===== src/rtl/clk_div_sched.sv =====
// rtl/clk_div_sched.sv - programmable clock-divider scheduler with boundary-aligned ratio changes
// Optional macro CLKDIV_RATIO_CHECK_EN: reject ratios below 2 instead of clamping them.
module clk_div_sched #(
    parameter int CW      = 8,
    parameter int DEF_DIV = 3
) (
    input  logic          clk_in,
    input  logic          rst,
    input  logic          en,
    input  logic          cfg_req,
    input  logic [CW-1:0] cfg_div,
    output logic          cfg_ack,
    output logic          cfg_err,
    output logic          div_out,
    output logic          tick,
    output logic [CW-1:0] cur_div,
    output logic          busy
);

    typedef enum logic [1:0] {IDLE, RUN, PEND} state_t;

    localparam logic [CW-1:0] ONE = CW'(1);
    localparam logic [CW-1:0] TWO = CW'(2);
    localparam logic [CW-1:0] DEF = CW'(DEF_DIV);

    state_t        state, state_n;
    logic [CW-1:0] count, count_n;
    logic [CW-1:0] cur_div_n, last_n;
    logic [CW-1:0] pend_div, pend_div_n;
    logic          pend_bad, pend_bad_n;
    logic [CW-1:0] req_div;
    logic          req_bad, req_v, tick_now, ack_n, err_n;

    always_comb begin
`ifdef CLKDIV_RATIO_CHECK_EN
        req_bad = (cfg_div < TWO);
        req_div = cfg_div;
`else
        req_bad = 1'b0;
        req_div = (cfg_div < TWO) ? TWO : cfg_div;
`endif
    end

    always_comb begin
        // The requester still holds cfg_req during the ack cycle; that is not a new request.
        req_v      = cfg_req && !cfg_ack;
        tick_now   = (count == cur_div - ONE);
        state_n    = state;
        count_n    = count;
        cur_div_n  = cur_div;
        pend_div_n = pend_div;
        pend_bad_n = pend_bad;
        ack_n      = 1'b0;
        err_n      = 1'b0;
        case (state)
            IDLE: begin
                count_n = '0;
                if (req_v) begin
                    if (!req_bad) begin
                        cur_div_n = req_div;
                    end
                    ack_n = 1'b1;
                    err_n = req_bad;
                end
                if (en) begin
                    state_n = RUN;
                end
            end
            default: begin
                if (tick_now) begin
                    count_n = '0;
                    if (state == PEND && !pend_bad) begin
                        cur_div_n = pend_div;
                    end
                    if (!en) begin
                        state_n = IDLE;
                    end else if (req_v) begin
                        state_n    = PEND;
                        pend_div_n = req_div;
                        pend_bad_n = req_bad;
                    end else begin
                        state_n = RUN;
                    end
                end else begin
                    count_n = count + ONE;
                    if (state == RUN && req_v) begin
                        state_n    = PEND;
                        pend_div_n = req_div;
                        pend_bad_n = req_bad;
                    end
                end
            end
        endcase
        last_n = cur_div_n - ONE;
        // Pending requests are acked in the boundary cycle, so decode it one cycle ahead.
        if (state_n == PEND && count_n == last_n) begin
            ack_n = 1'b1;
            err_n = pend_bad_n;
        end
    end

    always_ff @(posedge clk_in) begin
        if (rst) begin
            state    <= IDLE;
            count    <= '0;
            cur_div  <= DEF;
            pend_div <= '0;
            pend_bad <= 1'b0;
            div_out  <= 1'b0;
            tick     <= 1'b0;
            cfg_ack  <= 1'b0;
            cfg_err  <= 1'b0;
            busy     <= 1'b0;
        end else begin
            state    <= state_n;
            count    <= count_n;
            cur_div  <= cur_div_n;
            pend_div <= pend_div_n;
            pend_bad <= pend_bad_n;
            div_out  <= (state_n != IDLE) && (count_n < (cur_div_n >> 1));
            tick     <= (state_n != IDLE) && (count_n == last_n);
            cfg_ack  <= ack_n;
            cfg_err  <= err_n;
            busy     <= (state_n == PEND);
        end
    end

endmodule

===== config.mk =====
export PLATFORM = asap7
export DESIGN_NAME = clk_div_sched
export DESIGN_NICKNAME = d
export VERILOG_FILES = /design/src/rtl/clk_div_sched.sv
export SDC_FILE = /design/constraint.sdc
export NUM_CORES = 1
export LEC_CHECK = 0
export BUFFER_PORTS_ARGS = -buffer_cell BUFx2_ASAP7_75t_R
export CELL_PAD_IN_SITES_DETAIL_PLACEMENT = 1
export CELL_PAD_IN_SITES_GLOBAL_PLACEMENT = 1
export CORE_ASPECT_RATIO = 0.7
export CORE_MARGIN = 1
export CORE_UTILIZATION = 48
export CORNER = TC
export DETAILED_ROUTE_END_ITERATION = 7
export GPL_ROUTABILITY_DRIVEN = 0
export PLACE_DENSITY = 0.88
export SYNTH_ARGS = -nofsm -noshare
export SYNTH_HDL_FRONTEND = slang
export SYNTH_SLANG_ARGS = --single-unit

===== constraint.sdc =====
# times in ps, capacitances in fF
create_clock -name clk_in -period 760 [get_ports clk_in]
set_input_delay 76 -clock clk_in [delete_from_list [all_inputs] [get_ports clk_in]]
set_output_delay 76 -clock clk_in [all_outputs]
set_load 1 [all_outputs]

===== asap7_excerpts/config.mk =====
# Some lines of asap7/config.mk
# The design's config.mk overrides what is set with ?=.
export DONT_USE_CELLS          = *x1p*_ASAP7* *xp*_ASAP7*
export DONT_USE_CELLS          += SDF* ICG*
export IO_PLACER_H             ?= M4
export IO_PLACER_V             ?= M5
export PLACE_DENSITY ?= 0.60
export MIN_ROUTING_LAYER       ?= M2
export MIN_CLK_ROUTING_LAYER   ?= M4
export MAX_ROUTING_LAYER       ?= M7

===== asap7_excerpts/tech.lef =====
# Some lines of asap7/lef/asap7_tech_1x_201209.lef
LAYER M2
  TYPE ROUTING ;
  DIRECTION HORIZONTAL ;
  WIDTH 0.018 ;
  PITCH 0.045 0.036 ;
END M2
LAYER M3
  TYPE ROUTING ;
  DIRECTION VERTICAL ;
  PITCH 0.036 ;
  WIDTH 0.018 ;
END M3
LAYER M4
  TYPE ROUTING ;
  DIRECTION HORIZONTAL ;
  PITCH 0.048 ;
  WIDTH 0.024 ;
END M4
LAYER M5
  TYPE ROUTING ;
  DIRECTION VERTICAL ;
  PITCH 0.048 ;
  WIDTH 0.024 ;
END M5
LAYER M6
  TYPE ROUTING ;
  DIRECTION HORIZONTAL ;
  PITCH 0.064 ;
  WIDTH 0.032 ;
END M6
LAYER M7
  TYPE ROUTING ;
  DIRECTION VERTICAL ;
  PITCH 0.064 ;
  WIDTH 0.032 ;
  TYPE ROUTING ;
  DIRECTION VERTICAL ;
END M7
# Some lines of asap7/lef/asap7sc7p5t_28_R_1x_220121a.lef
SITE asap7sc7p5t
  CLASS CORE ;
  SIZE 0.054 BY 0.270 ;
END asap7sc7p5t

===== asap7_excerpts/setRC.tcl =====
# Some lines of asap7/setRC.tcl
# Resistance in kohm and capacitance in fF, per um of wire. Final timing uses extracted values instead.
set_layer_rc -layer M2 -resistance 4.62311E-02 -capacitance 1.84542E-01
set_layer_rc -layer M3 -resistance 3.63251E-02 -capacitance 1.53955E-01
set_layer_rc -layer M4 -resistance 2.03083E-02 -capacitance 1.89434E-01
set_layer_rc -layer M5 -resistance 1.93005E-02 -capacitance 1.71593E-01
set_layer_rc -layer M6 -resistance 1.18619E-02 -capacitance 1.76146E-01
set_layer_rc -layer M7 -resistance 1.25311E-02 -capacitance 1.47030E-01
set_wire_rc -signal -resistance 3.23151E-02 -capacitance 1.73323E-01
set_wire_rc -clock -resistance 5.13971E-02 -capacitance 1.44549E-01

===== asap7_excerpts/cells.lib =====
/* Excerpt of the cell library that the flow read, with its values unchanged. Cells: for some kinds
   of gate, the type with the most instances after synthesis of run 1. Some cells of the worst setup
   path after synthesis of run 1 are included. Some of that path's arcs have their delay table, with
   only the index points near the path's slews and loads. Where several tables fit an arc's edges,
   the slowest sets its delay; tables that set no delay on this path are left out. The other tables
   are samples, cut to their first index points. All files have the units and conditions of the
   first. Everything else is left out. */
/* asap7/lib/NLDM/asap7sc7p5t_AO_RVT_TT_nldm_211120.lib.gz */
library (asap7sc7p5t_AO_RVT_TT_nldm_211120) {
  delay_model : table_lookup;
  capacitive_load_unit (1,ff);
  leakage_power_unit : "1pW";
  time_unit : "1ps";
  voltage_unit : "1V";
  input_threshold_pct_fall : 50;
  input_threshold_pct_rise : 50;
  nom_temperature : 25;
  nom_voltage : 0.7;
  output_threshold_pct_fall : 50;
  output_threshold_pct_rise : 50;
  slew_lower_threshold_pct_fall : 10;
  slew_lower_threshold_pct_rise : 10;
  slew_upper_threshold_pct_fall : 90;
  slew_upper_threshold_pct_rise : 90;
  operating_conditions (PVT_0P7V_25C) {
    process : 1;
    temperature : 25;
    voltage : 0.7;
  }
  lu_table_template (delay_template_7x7_x1) {
    variable_1 : input_net_transition;
    variable_2 : total_output_net_capacitance;
  }
  cell (AO221x2_ASAP7_75t_R) {
    area : 0.16038;
    pin (Y) {
      direction : output;
      function : "(A1 * A2) + (B1 * B2) + (C)";
      timing () {
        related_pin : "B1";
        timing_sense : positive_unate;
        timing_type : combinational;
        when : "(A1 * !A2 * B2 * !C)";
        cell_fall (delay_template_7x7_x1) {
          index_1 ("5, 10, 20, 40");
          index_2 ("2.88, 5.76");
          values ( \
            "37.6658, 44.2565", \
            "38.9003, 45.4955", \
            "41.5755, 48.1916", \
            "47.6555, 54.0085" \
          );
        }
      }
    }
    pin (A1) {
      direction : input;
      capacitance : 0.47135;
    }
    pin (A2) {
      direction : input;
      capacitance : 0.437134;
    }
    pin (B1) {
      direction : input;
      capacitance : 0.517559;
    }
    pin (B2) {
      direction : input;
      capacitance : 0.484716;
    }
    pin (C) {
      direction : input;
      capacitance : 0.481283;
    }
  }
}
/* asap7/lib/NLDM/asap7sc7p5t_INVBUF_RVT_TT_nldm_220122.lib.gz */
library (asap7sc7p5t_INVBUF_RVT_TT_nldm_211120) {
  lu_table_template (delay_template_7x7_x1) {
    variable_1 : input_net_transition;
    variable_2 : total_output_net_capacitance;
  }
  cell (BUFx6f_ASAP7_75t_R) {
    area : 0.1458;
    pin (Y) {
      direction : output;
      function : "A";
      timing () {
        related_pin : "A";
        timing_sense : positive_unate;
        timing_type : combinational;
        cell_rise (delay_template_7x7_x1) {
          index_1 ("10, 20");
          index_2 ("5.76, 11.52");
          values ( \
            "18.8364, 23.095", \
            "22.1322, 26.3731" \
          );
        }
      }
    }
    pin (A) {
      direction : input;
      capacitance : 1.20287;
    }
  }
  cell (INVx1_ASAP7_75t_R) {
    area : 0.04374;
    leakage_power () {
      value : 51.1588;
    }
    pin (Y) {
      direction : output;
      function : "!A";
    }
    pin (A) {
      direction : input;
      capacitance : 0.619928;
    }
  }
}
/* asap7/lib/NLDM/asap7sc7p5t_OA_RVT_TT_nldm_211120.lib.gz */
library (asap7sc7p5t_OA_RVT_TT_nldm_211120) {
  lu_table_template (delay_template_7x7_x1) {
    variable_1 : input_net_transition;
    variable_2 : total_output_net_capacitance;
  }
  power_lut_template (power_template_7x7_x1) {
    variable_1 : input_transition_time;
    variable_2 : total_output_net_capacitance;
  }
  cell (OA211x2_ASAP7_75t_R) {
    area : 0.11664;
    leakage_power () {
      value : 158.446;
    }
    pin (Y) {
      direction : output;
      function : "(A1 * B * C) + (A2 * B * C)";
      internal_power () {
        related_pin : "C";
        when : "(!A1 * A2 * B)";
        rise_power (power_template_7x7_x1) {
          index_1 ("5, 10");
          index_2 ("1.44, 2.88");
          values ( \
            "0.182451, 0.188444", \
            "0.18054, 0.186668" \
          );
        }
      }
    }
    pin (A1) {
      direction : input;
      capacitance : 0.488092;
    }
    pin (A2) {
      direction : input;
      capacitance : 0.516908;
    }
    pin (B) {
      direction : input;
      capacitance : 0.393812;
    }
    pin (C) {
      direction : input;
      capacitance : 0.404454;
    }
  }
  cell (OA33x2_ASAP7_75t_R) {
    area : 0.1458;
    pin (Y) {
      direction : output;
      function : "(A1 * B1) + (A1 * B2) + (A1 * B3) + (A2 * B1) + (A2 * B2) + (A2 * B3) + (A3 * B1) + (A3 * B2) + (A3 * B3)";
      timing () {
        related_pin : "B2";
        timing_sense : positive_unate;
        timing_type : combinational;
        when : "(A1 * !A2 * !A3 * !B1 * !B3)";
        cell_fall (delay_template_7x7_x1) {
          index_1 ("5, 10, 20");
          index_2 ("1.44, 2.88");
          values ( \
            "36.808, 41.5013", \
            "37.9484, 42.6381", \
            "40.1058, 44.7871" \
          );
        }
      }
    }
    pin (A1) {
      direction : input;
      capacitance : 0.515753;
    }
    pin (A2) {
      direction : input;
      capacitance : 0.48583;
    }
    pin (A3) {
      direction : input;
      capacitance : 0.550441;
    }
    pin (B1) {
      direction : input;
      capacitance : 0.548862;
    }
    pin (B2) {
      direction : input;
      capacitance : 0.529477;
    }
    pin (B3) {
      direction : input;
      capacitance : 0.585068;
    }
  }
}
/* asap7/lib/NLDM/asap7sc7p5t_SEQ_RVT_TT_nldm_220123.lib */
library (asap7sc7p5t_SEQ_RVT_TT_nldm_220123) {
  lu_table_template (delay_template_7x7) {
    variable_1 : input_net_transition;
    variable_2 : total_output_net_capacitance;
  }
  power_lut_template (passive_power_template_7x1) {
    variable_1 : input_transition_time;
  }
  cell (DFFHQNx1_ASAP7_75t_R) {
    area : 0.2916;
    leakage_power () {
      value : 229.737;
    }
    pin (QN) {
      direction : output;
      function : "IQN";
      timing () {
        related_pin : "CLK";
        timing_sense : non_unate;
        timing_type : rising_edge;
        cell_rise (delay_template_7x7) {
          index_1 ("5, 10, 20");
          index_2 ("2.88, 5.76");
          values ( \
            "59.6949, 73.0025", \
            "61.4278, 74.7336", \
            "64.6866, 77.9935" \
          );
        }
      }
    }
    pin (CLK) {
      direction : input;
      capacitance : 0.474736;
      internal_power () {
        when : "(!D * !QN)";
        fall_power (passive_power_template_7x1) {
          index_1 ("5, 10");
          values ( \
            "0.573837, 0.570405" \
          );
        }
      }
    }
    pin (D) {
      direction : input;
      capacitance : 0.558822;
    }
    ff (IQN,IQNN) {
      clocked_on : "CLK";
      next_state : "!D";
    }
  }
}
/* asap7/lib/NLDM/asap7sc7p5t_SIMPLE_RVT_TT_nldm_211120.lib.gz */
library (asap7sc7p5t_SIMPLE_RVT_TT_nldm_211120) {
  lu_table_template (delay_template_7x7_x1) {
    variable_1 : input_net_transition;
    variable_2 : total_output_net_capacitance;
  }
  cell (AND2x2_ASAP7_75t_R) {
    area : 0.08748;
    leakage_power () {
      value : 149.786;
    }
    pin (Y) {
      direction : output;
      function : "(A * B)";
    }
    pin (A) {
      direction : input;
      capacitance : 0.483326;
    }
    pin (B) {
      direction : input;
      capacitance : 0.526322;
    }
  }
  cell (AND2x4_ASAP7_75t_R) {
    area : 0.1458;
    pin (Y) {
      direction : output;
      function : "(A * B)";
      timing () {
        related_pin : "B";
        timing_sense : positive_unate;
        timing_type : combinational;
        cell_rise (delay_template_7x7_x1) {
          index_1 ("5, 10, 20");
          index_2 ("2.88, 5.76, 11.52");
          values ( \
            "18.6756, 22.2682, 28.5449", \
            "20.1789, 23.7591, 30.0405", \
            "23.3771, 26.9482, 33.2286" \
          );
        }
      }
    }
    pin (A) {
      direction : input;
      capacitance : 1.02282;
    }
    pin (B) {
      direction : input;
      capacitance : 0.986417;
    }
  }
  cell (OR3x1_ASAP7_75t_R) {
    area : 0.08748;
    pin (Y) {
      direction : output;
      function : "(A) + (B) + (C)";
      timing () {
        related_pin : "B";
        timing_sense : positive_unate;
        timing_type : combinational;
        cell_fall (delay_template_7x7_x1) {
          index_1 ("20, 40, 80");
          index_2 ("0.72, 1.44");
          values ( \
            "30.9661, 34.5532", \
            "35.4464, 39.0772", \
            "42.1911, 46.0072" \
          );
        }
      }
    }
    pin (A) {
      direction : input;
      capacitance : 0.591509;
    }
    pin (B) {
      direction : input;
      capacitance : 0.553062;
    }
    pin (C) {
      direction : input;
      capacitance : 0.553348;
    }
  }
  cell (XNOR2x2_ASAP7_75t_R) {
    area : 0.16038;
    pin (Y) {
      direction : output;
      function : "(A * B) + (!A * !B)";
      timing () {
        related_pin : "B";
        timing_sense : negative_unate;
        timing_type : combinational;
        when : "!A";
        cell_fall (delay_template_7x7_x1) {
          index_1 ("5, 10, 20");
          index_2 ("2.88, 5.76, 11.52");
          values ( \
            "37.7838, 43.7251, 54.0229", \
            "39.2336, 45.1802, 55.4651", \
            "41.883, 47.8217, 58.1077" \
          );
        }
      }
    }
    pin (A) {
      direction : input;
      capacitance : 0.972655;
    }
    pin (B) {
      direction : input;
      capacitance : 0.940348;
    }
  }
}

=== Word level (Yosys, flattened, before mapping) ===
Cells that the tools add are included.

* Flip-flop bits (word level): 32
* Input bits: 12
* Output and inout port bits: 13

* Add/sub/neg operators: 3
* $lt $le $gt $ge: 2
* Equality and inequality tests: 7
* Multiplexer cells: 25
* Bitwise gates (word level): 2
* Reduce and logical (&&, ||, !) cells: 13

{| class="wikitable"
|+ Operators by type and width
! cell !! number
|-
| two-way mux 8 bit || 11
|-
| equality test 8 bit || 2
|-
| subtractor 8 x 1 -> 8 bit, second input constant || 2
|-
| two-way mux 2 bit || 6
|-
| adder 8 x 1 -> 8 bit, second input constant || 1
|-
| less-than comparator 8 x 2 -> 1 bit, second input constant || 1
|-
| less-than comparator 8 x 7 -> 1 bit || 1
|-
| two-way mux 1 bit || 8
|-
| logical AND 1 bit || 6
|-
| equality test 2 bit, second input constant || 2
|-
| inequality test 2 bit, second input constant || 2
|-
| AND reduction 4 bit || 1
|-
| nonzero test 2 bit || 2
|-
| equality test 2 x 1 -> 1 bit, second input constant || 1
|-
| logical NOT 1 bit || 2
|-
| logical NOT 2 bit || 1
|-
| NOT 1 bit || 2
|-
| OR reduction 2 bit || 1
|}

=== Logic depth before layout (Yosys ltp) ===
Gate-level depths: netlist of run 1.

* Word-level depth: 10
* Depth in mapped cells: 14

=== Worst setup path before layout of run 1 ===
Ideal clock, no wire load.

* Path kind: reg-to-reg
* Start point: register cur_div[1]
* End point: register cfg_err
* Library setup time: 20.5 ps
* Arrival time: 452.9 ps
* Data required time: 739.5 ps
* Path slack: 286.6 ps
* Stages on the path, launching flop included: 13
* Clock period less this slack: 473.4 ps
* Cells stage by stage: DFFHQNx1 > AND4x1 > BUFx6f > AND2x4 > XNOR2x2 > OR3x1 > BUFx6f > OA33x2 > AO221x2 > XNOR2x1 > AND4x1 > AO211x2 > AND4x2

* Cells in the longest elaborated chain, start to end: 9
* Elaborated cells between the ends (all ways): 18

{| class="wikitable"
|+ RTL lines
! what !! line !! RTL
|-
| start: declaration || 16 || <nowiki>output logic [CW-1:0] cur_div,</nowiki>
|-
| start signal: assignment || 117 || <nowiki>cur_div <= cur_div_n;</nowiki>
|-
| subtractor 8 x 1 -> 8 bit || 47 || <nowiki>tick_now = (count == cur_div - ONE);</nowiki>
|-
| equality test 8 bit || 47 ||
|-
| two-way mux 8 bit || 70 || <nowiki>if (tick_now) begin</nowiki>
|-
| two-way mux 8 bit || 55 || <nowiki>case (state)</nowiki>
|-
| subtractor 8 x 1 -> 8 bit || 94 || <nowiki>last_n = cur_div_n - ONE;</nowiki>
|-
| equality test 8 bit || 96 || <nowiki>if (state_n == PEND && count_n == last_n) begin</nowiki>
|-
| logical AND 1 bit || 96 ||
|-
| NOT 1 bit (no source line) || -- ||
|-
| OR reduction 2 bit (no source line) || -- ||
|-
| end signal: assignment || 123 || <nowiki>cfg_err <= err_n;</nowiki>
|-
| end: declaration || 13 || <nowiki>output logic cfg_err,</nowiki>
|}

Several ways; a longest one is shown, not always the timed one.
A chain may end at the register's enable or synchronous reset.

=== Final worst setup path of run 1 ===
* Start point: register cur_div[3]
* End point: register cfg_err

Same word-level chain as after synthesis.

=== Cells and area after synthesis of run 1, for the excerpt's cell types ===
{| class="wikitable"
|+ Cells by type
! cell !! number !! area (sq um)
|-
| DFFHQNx1 || 32 || 9.331
|-
| INVx1 || 23 || 1.006
|-
| OA211x2 || 22 || 2.566
|-
| AND2x2 || 22 || 1.925
|-
| XNOR2x2 || 12 || 1.925
|-
| OR3x1 || 12 || 1.050
|-
| BUFx6f || 4 || 0.583
|-
| AND2x4 || 2 || 0.292
|-
| AO221x2 || 1 || 0.160
|-
| OA33x2 || 1 || 0.146
|-
| types not in the excerpt (32) || 155 || 18.939
|-
| all cells || 286 || 37.923
|}

=== Cell delays on the worst setup path before layout of run 1 ===
Ideal clock, no wire load.

* Path kind: reg-to-reg
* Clock arrival at the launching flip-flop: 0.0 ps

{| class="wikitable"
|+ Arcs
! cell !! timing arc !! edge in and out !! input slew (ps) !! load (fF) !! arc delay (ps) !! output arrival (ps)
|-
| DFFHQNx1 || CLK -> QN || rise -> rise || 0.0 || 4.65 || 66.2 || 66.2
|-
| AND4x1 || B -> Y || rise -> rise || 51.7 || 1.20 || 40.3 || 106.5
|-
| BUFx6f || A -> Y || rise -> rise || 19.6 || 6.85 || 22.8 || 129.3
|-
| AND2x4 || B -> Y || rise -> rise || 14.5 || 0.94 || 19.2 || 148.5
|-
| XNOR2x2 || B -> Y || rise -> fall || 8.3 || 6.70 || 46.4 || 194.8
|-
| OR3x1 || B -> Y || fall -> fall || 29.2 || 1.20 || 35.5 || 230.3
|-
| BUFx6f || A -> Y || fall -> fall || 15.5 || 5.61 || 21.8 || 252.1
|-
| OA33x2 || B2 -> Y || fall -> fall || 11.1 || 1.04 || 36.9 || 288.9
|-
| AO221x2 || B1 -> Y || fall -> fall || 15.5 || 5.20 || 45.7 || 334.6
|-
| XNOR2x1 || B -> Y || fall -> rise || 27.4 || 2.81 || 24.4 || 359.0
|-
| AND4x1 || D -> Y || rise -> rise || 33.7 || 0.81 || 34.3 || 393.3
|-
| AO211x2 || B -> Y || rise -> rise || 15.7 || 1.41 || 26.4 || 419.7
|-
| AND4x2 || B -> Y || rise -> rise || 13.2 || 0.56 || 33.2 || 452.9
|}

* Arrival time: 452.9 ps
* Data required time: 739.5 ps
* Path slack: 286.6 ps

==> results.yml, run 1 <==
run_status:
  status: "finished, final reports clean"
clock_tree:
  cts_max_level: 2
  worstSkewPairLatency_ps: 55
  cts_hold_buffers: 0
  cts-root-buf: "BUFx2"
  cts_resized: 0
  cts_tree: "built"
  clk_pin_slew_ps: 38
  cts_inserted_buffers: 5
  clockBufferDepth: 2
  cts.sinks: 32
  cts_setup_buffers: 0
global_routing:
  grt_pass1_vias: 2590
  grt_max_degree: 22
  track_usage_pct: 8.674
  grt_pass1_wl_um: 1309
  grt_overflow: 0
sta:
  timing.final.hold_violations: 0
  worst_pin_slew_ps: 159.8
  relSlewSlack_pct: 50.05
  setup_viol: 0
  layout_worst_path_cycle_share_pct: 70.77
  tns_ps: 0
  clock_skew_ps: 6.472
  fin_crit_ps: 537.9
  setup_ws_ps: 222.1
  slew_viol_final: 0
  fmax_ghz: 1.859
  rsz0062_at_grt: "no"
layout:
  nNetsFinal: 313
  final_util_pct: 52.68
  final_common_cell: "DFFHQNx1"
  instances_no_fill: 356
  fin_area_um2: 40.65
  drive_gt1_share_pct: 46.69
  n_antenna_cell: 0
  final_cell_mix: "32 x DFFHQNx1, 29 x BUFx2, 23 x INVx1, 22 x AND2x2, 22 x OA211x2"
  area_growth_pct: 7.188
place:
  dp.cells: 348
  hpwl_um: 649.4
  port_buffers: 24
  pre_cts_ws_ps: 229.8
  place_area_um2: 39.77
job:
  maxCapViolations: 0
route:
  routed_wl_um: 831
  vias: 2766
  vias_per_cell: 7.770
  drt-initial-drc-count: 68
  drcViolationCount: 0
  wl_m3_um: 364
  antenna_left: 0
  dr.pass1.iters: 2
  avgRoutedWirePerCell_um: 2.334
  m2Wirelength_um: 384
  m4_length_um: 68
yosys:
  synth_async_sr_flop_share_pct: 0
  synth.avg_cell_area_um2: 0.1326
  ys_warn_count: 1
  yosysSeqAreaShare_pct: 24.61
  ys_types: 42
  ys_ff_latch: 32
  syn_inst: 286
  synth_area_um2: 37.92
  synthesis.nets: 298
  synth_top_flop_cell: "DFFHQNx1"
worst_setup_path:
  crit_arrival_ps: 578
  critPathKind: "register to register"
  required_ps: 800
  crit_chain: "AND4x1, XNOR2x1, AO21x1, OR3x1, OA33x2, AO221x1, AND5x2, XNOR2x1, AND4x1, AND4x2"
  crit_path_max_incr_delay_ps: 82
  path_max_fanout: 9
  endpoint_kind: "register"
  start_kind: "register"
  cp_slowest_cell: "DFFHQNx1"
die:
  die-height_um: 9.436
  core_um2: 77.16
  initial_core_util_pct: 49.15
  die_area_um2: 119.1
  die-width_um: 12.62
  rows: 27
  io_pins: 25
power_and_ir_drop:
  pwr-share-comb_pct: 35.9
  seqPwrFrac_pct: 38.7
  leakagePower_nw: 33.90
  p_switching_w: 0.00005219
  max-vdd-ir-drop_mv: 1.428
  swShare_pct: 34.77
  power.internal_w: 0.00009787
  pwr-share-clk_pct: 25.4
  powerDensity_nw_per_um2: 3693
worst_hold_path:
  hold_class: "input port to register"
==> final cells by class <==
| type | count | area (um2) |
|---|---|---|
| Sequential cell | 32 | 9.331 |
| Tap cell | 54 | 1.575 |
| Clock inverter | 1 | 0.1021 |
| Inverter | 24 | 1.064 |
| Fill cell | 515 | 36.51 |
| Timing Repair Buffer | 24 | 1.750 |
| Multi-Input combinational cell | 214 | 26.05 |
| Clock buffer | 7 | 0.7727 |
==> power by group through the flow <==
stage / sequential [W] / clock (W) / combinational [W]
6_report: 0.0000580 / 0.0000382 / 0.0000539
4_1_cts: 0.0000580 / 0.0000383 / 0.0000537
2_1_floorplan: 0.0000591 / 0 / 0.0000484
3_3_place_gp: 0.0000601 / 0 / 0.0000529
5_1_grt: 0.0000583 / 0.0000398 / 0.0000560
3_5_place_dp: 0.0000602 / 0 / 0.0000535
==> layer usage <==
metal | global-route usage [%] | part of all wire, %
M7 | 0 | 0
M4 | 2.398 | 8.2
M3 | 15.52 | 44
M6 | 0 | 0
M5 | 1.641 | 1.7
M2 | 22.44 | 46
==> cell usage after synthesis, types with 3 or more instances <==
cell      number  area share, %
AND5x1         3           0.92
OA31x2         9            5.2
OA211x2       22            6.8
AND4x1         3           0.81
OAI21x1        5            1.5
NAND3x1        3            1.3
NAND2x1       20            4.6
XOR2x2         9            3.8
NOR2x1        12            2.8
BUFx6f         4            1.5
AND2x2        22            5.1
AO211x2        4            2.5
AO31x2         3            1.8
AOI211x1       3            1.4
XNOR2x1        4            1.8
OR4x1          7            1.9
DFFHQNx1      32             25
AND3x1        15            3.5
BUFx2         11            2.1
OR3x1         12            2.8
AO221x1        3            1.2
OA21x2         4            1.1
OR2x2          6            1.4
INVx1         23            2.7
MAJx2          5            1.7
AO21x1        10            2.3
XNOR2x2       12            5.1
==> through the flow <==
stage,hold slack (ps),total power (W)
after floorplan,69.55,0.0001074
after global routing,46.92,0.0001541
after detailed placement,78.10,0.0001137
final,49.81,0.0001501
after global placement,77.18,0.0001130
after CTS,49.23,0.0001501
==> worst paths after layout <==
path	start	end	slack (ps)	depth (start not counted)
worst max-delay path	cur_div[3]	cfg_err	222	10
worst min-delay path	rst	cur_div[7]	50	2
worst max register to register	cur_div[3]	cfg_err	222	10
worst min register to register	pend_bad	pend_bad	79	2
==> cell families after synthesis <==
logic type | Yosys count | share of synthesized area (%)
adder cells (fa/ha/maj) | 5 | 1.730
flip-flops | 32 | 24.61
AO/OA/AOI/OAI | 72 | 26.95
AND/OR/NAND/NOR | 112 | 29.30
XOR/XNOR | 25 | 10.73
buffers and inverters | 40 | 6.690
==> worst max-delay path, delay by kind of cell (launching register included) <==
family                    cells  cell delay, ps
and+or+nand+nor               5             243
DFF                           1              82
AOI/OAI and AO/OA             3             138
xor gates and xnor gates      2              58
==> state kept, by name (all words and copies together) (netlist names) <==
register,flops
count,8
cur_div,8
pend_div,8
state,2
busy,1
cfg_ack,1
cfg_err,1
div_out,1
pend_bad,1
tick,1
(Power assumes the default switching activity.)
==> run 2: changes to the inputs <==
Clock period 760 ps to 525 ps, I/O delays scaled along.
==> results.yml, run 2 (synthesis results as in run 1) <==
run_status:
  status: "finished, final reports clean"
worst_setup_path:
  path_max_fanout: 9
  endpoint_kind: "register"
  cp_common_cell: "XNOR2x1"
  worst-r2r-setup-slack_ps: 23
  crit_chain: "BUFx3, XNOR2x1, OR4x1, AND3x1, OR3x1, OA33x2, AO221x1, AND5x2, XNOR2x1, AND4x1, AND4x2"
  crit_family: "simple AND/OR/NAND/NOR gates"
  path_buf_inv: 1
  reg2reg_to: "cfg_err"
  r2r_cells: 11
  critPathKind: "register to register"
  cp_slowest_cell: "DFFHQNx1"
  start_kind: "register"
  rr_startpoint: "cur_div[3]"
  required_ps: 567
  crit_arrival_ps: 545
  crit_path_max_incr_delay_ps: 71
clock_tree:
  cts_tree: "built"
  cts_inserted_buffers: 5
  clk_pin_slew_ps: 34
  worstSkewPairLatency_ps: 54
  cts_setup_buffers: 0
  cts.sinks: 32
  cts_max_level: 2
  cts_hold_buffers: 0
  clockBufferDepth: 2
  cts-root-buf: "BUFx2"
  cts_resized: 0
route:
  wl_m3_um: 383
  vias_per_cell: 7.778
  avgRoutedWirePerCell_um: 2.356
  m4_length_um: 71
  drcViolationCount: 0
  antenna_left: 0
  routed_wl_um: 860
  dr.pass1.iters: 4
  drt-initial-drc-count: 77
  vias: 2839
  m2Wirelength_um: 387
sta:
  timing.final.hold_violations: 0
  layout_worst_path_cycle_share_pct: 95.67
  setup_viol: 0
  clock_skew_ps: 5.725
  fin_crit_ps: 502.3
  rsz0062_at_grt: "no"
  relSlewSlack_pct: 51.80
  tns_ps: 0
  slew_viol_final: 0
  setup_ws_ps: 22.72
  fmax_ghz: 1.991
  worst_pin_slew_ps: 154.3
power_and_ir_drop:
  leakagePower_nw: 35.33
  max-vdd-ir-drop_mv: 2.015
  powerDensity_nw_per_um2: 5326
global_routing:
  grt_overflow: 0
  grt_pass1_wl_um: 1334
  grt_pass1_vias: 2657
  grt_max_degree: 22
  track_usage_pct: 9.008
die:
  io_pins: 25
  initial_core_util_pct: 49.15
  die-width_um: 12.62
  rows: 27
  die_area_um2: 119.1
  core_um2: 77.16
  die-height_um: 9.436
place:
  hpwl_um: 671.4
  pre_cts_ws_ps: 24.55
  port_buffers: 24
  place_area_um2: 40.56
layout:
  final_common_cell: "DFFHQNx1"
  reg.largest.list: "count (8), cur_div (8), pend_div (8)"
  nNetsFinal: 322
  area_growth_pct: 9.303
  final_cell_mix: "32 x DFFHQNx1, 29 x BUFx2, 23 x INVx1, 22 x AND2x2, 22 x OA211x2"
  fillers: 517
  drive_gt1_share_pct: 48.23
  fin_area_um2: 41.45
  n_antenna_cell: 0
worst_hold_path:
  hold_class: "input port to register"
  min-delay-start: "rst"
  hold_path_depth: 2
  min_to: "cur_div[7]"
job:
  maxCapViolations: 0
[run 2: worst max-delay path by stage]
stage | start | to | slack [ps] | depth (start not counted)
after floorplan | cur_div[1] | cfg_err | 52 | 12
after global placement | cur_div[3] | cfg_err | 34 | 11
after detailed placement | cur_div[3] | cfg_err | 25 | 11
after CTS | cur_div[3] | cfg_err | 25 | 11
after global routing | cur_div[3] | cfg_err | 12 | 11
final | cur_div[3] | cfg_err | 23 | 11
[run 2: routing by layer]
| metal | GRT usage [%] | share of wire (%) | vias up |
|---|---|---|---|
| M4 | 2.201 | 8.3 | 16 |
| M6 | 0 | 0 | 0 |
| M1 | - | - | 1070 |
| M2 | 23.04 | 45 | 1597 |
| M7 | 0 | 0 | - |
| M5 | 2.140 | 1.9 | 0 |
| M3 | 16.32 | 45 | 156 |
[run 2: power breakdown]
part	leakage (nW)	internal [W]	switching, W
sequential	7.11	0.0000779	0.00000459
combinational	27.1	0.0000392	0.0000434
clock	1.09	0.0000290	0.0000267
[run 2: cell type report]
type	instances	area, um2	share of cell area (%)
Clock buffer	8	0.8894	2.146
Multi-Input combinational cell	214	26.05	62.86
Timing Repair Buffer	33	2.537	6.120
Sequential cell	32	9.331	22.51
Inverter	24	1.064	2.568
Tap cell	54	1.575	3.799
[run 2: metrics by stage]
step / power [W] / instances / hold WS [ps] / util [%]
final: 0.0002208 / 365 / 28.82 / 53.72
after global routing: 0.0002263 / 365 / 26.84 / 53.72
after CTS: 0.0002207 / 365 / 27.59 / 53.72
after detailed placement: 0.0001676 / 357 / 78.84 / 52.57
after global placement: 0.0001666 / 357 / 78.10 / 52.57
after floorplan: 0.0001555 / 286 / 69.55 / -
==> run 3: changes to the inputs <==
Clock period 525 ps to 480 ps, I/O delays scaled along.
==> results.yml, run 3 (synthesis results as in run 1) <==
power_and_ir_drop:
  p_switching_w: 0.00008200
  swShare_pct: 35.13
  seqPwrFrac_pct: 38.4
  max-vdd-ir-drop_mv: 1.656
  powerDensity_nw_per_um2: 5532
  pwr-share-comb_pct: 41.3
  power.internal_w: 0.0001514
  leakagePower_nw: 36.43
  pwr-share-clk_pct: 20.2
die:
  die-height_um: 9.436
  initial_core_util_pct: 49.15
  io_pins: 25
  core_um2: 77.16
  die_area_um2: 119.1
  die-width_um: 12.62
  rows: 27
route:
  wl_m3_um: 380
  vias: 2894
  antenna_left: 0
  dr.pass1.iters: 5
  m4_length_um: 84
  vias_per_cell: 7.697
  avgRoutedWirePerCell_um: 2.338
  routed_wl_um: 879
  drcViolationCount: 0
  drt-initial-drc-count: 78
  m2Wirelength_um: 394
clock_tree:
  cts.sinks: 32
  clk_pin_slew_ps: 35
  cts-root-buf: "BUFx2"
  cts_resized: 0
  cts_setup_buffers: 0
  cts_hold_buffers: 0
  cts_tree: "built"
  cts_max_level: 2
  clockBufferDepth: 2
  worstSkewPairLatency_ps: 53
  cts_inserted_buffers: 5
layout:
  drive_gt1_share_pct: 50.00
  final_cell_mix: "32 x DFFHQNx1, 29 x BUFx2, 23 x INVx1, 22 x AND2x2, 22 x OA211x2"
  nNetsFinal: 333
  reg.largest.list: "count (8), cur_div (8), pend_div (8)"
  area_growth_pct: 11.26
  final_common_cell: "DFFHQNx1"
  n_antenna_cell: 0
  instances_no_fill: 376
worst_setup_path:
  critPathLaunch: "count[3]"
  crit_chain: "XNOR2x1, OR4x1, AND3x1, BUFx3, NOR3x2, AND5x1, OR3x2, AND5x2, XNOR2x1, AND4x1, AND4x2"
  path_max_fanout: 10
  crit_arrival_ps: 510
  path_buf_inv: 1
  cp_common_cell: "XNOR2x1"
  crit_path_max_incr_delay_ps: 83
  cp_slowest_cell: "DFFHQNx1"
  rr_startpoint: "count[3]"
  crit_family: "simple AND/OR/NAND/NOR gates"
  required_ps: 520
  critPathKind: "register to register"
  worst-r2r-setup-slack_ps: 10
  start_kind: "register"
  endpoint_kind: "register"
global_routing:
  grt_max_degree: 22
  grt_overflow: 0
  grt_pass1_vias: 2604
  grt_pass1_wl_um: 1374
  track_usage_pct: 9.267
sta:
  fmax_ghz: 2.127
  clock_skew_ps: 6.505
  layout_worst_path_cycle_share_pct: 97.93
  rsz0062_at_grt: "no"
  timing.final.hold_violations: 0
  tns_ps: 0
  setup_viol: 0
  fin_crit_ps: 470.1
  relSlewSlack_pct: 51.27
  worst_pin_slew_ps: 155.9
  slew_viol_final: 0
job:
  maxCapViolations: 0
place:
  port_buffers: 24
  hpwl_um: 712.8
  dp.cells: 368
run_status:
  status: "finished, final reports clean"
worst_hold_path:
  min-delay-start: "rst"
  hold_class: "input port to register"
-- run 3: power groups by stage --
stage	sequential (W)	combinational (W)	clock, W
floorplan	0.0000935	0.0000766	0
global placement	0.0000931	0.0000945	0
detailed placement	0.0000931	0.0000958	0
CTS	0.0000897	0.0000962	0.0000476
finish	0.0000897	0.0000964	0.0000473
global route	0.0000900	0.000100	0.0000504
-- run 3: worst paths after layout --
check | endpoint | cells past startpoint
worst max-delay path | cfg_err | 11
worst min register to register | pend_div[7] | 2
worst max register to register | cfg_err | 11
worst min-delay path | cur_div[6] | 2
-- run 3: per-stage QoR --
stage	hold WS [ps]	total power, W	instance area [um2]	setup slack, ps	util [%]
after floorplan	67.40	0.0001701	37.92	6.633	-
after global placement	77.30	0.0001876	41.52	21.10	53.82
after detailed placement	78.99	0.0001890	41.52	12.89	53.82
after CTS	24.26	0.0002335	42.19	11.88	54.69
after global routing	20.68	0.0002405	42.19	1.360	54.69
final	24.73	0.0002334	42.19	9.916	54.69
-- run 3: worst register-to-register path: stages (launching register included) --
cell      delay [ps]
DFFHQNx1          83
XNOR2x1           39
OR4x1             42
AND3x1            21
BUFx3             27
NOR3x2            28
AND5x1            48
OR3x2             29
AND5x2            44
XNOR2x1           22
AND4x1            39
AND4x2            37
-- run 3: per-layer routing --
layer	vias up	part of all wire [%]	global-route usage, %
M1	1091	-	-
M2	1612	45	24.26
M3	172	43	16.13
M4	16	9.6	2.530
M5	3	1.8	2.068
M6	0	0.34	0
M7	-	0	0
-- run 3: area by class of cell --
cell class,count,area [um2]
Multi-Input combinational cell,214,26.05
Inverter,24,1.064
Clock buffer,7,0.5978
Fill cell,539,34.96
Timing Repair Buffer,44,3.499
Sequential cell,32,9.331
Tap cell,54,1.575
Clock inverter,1,0.07290
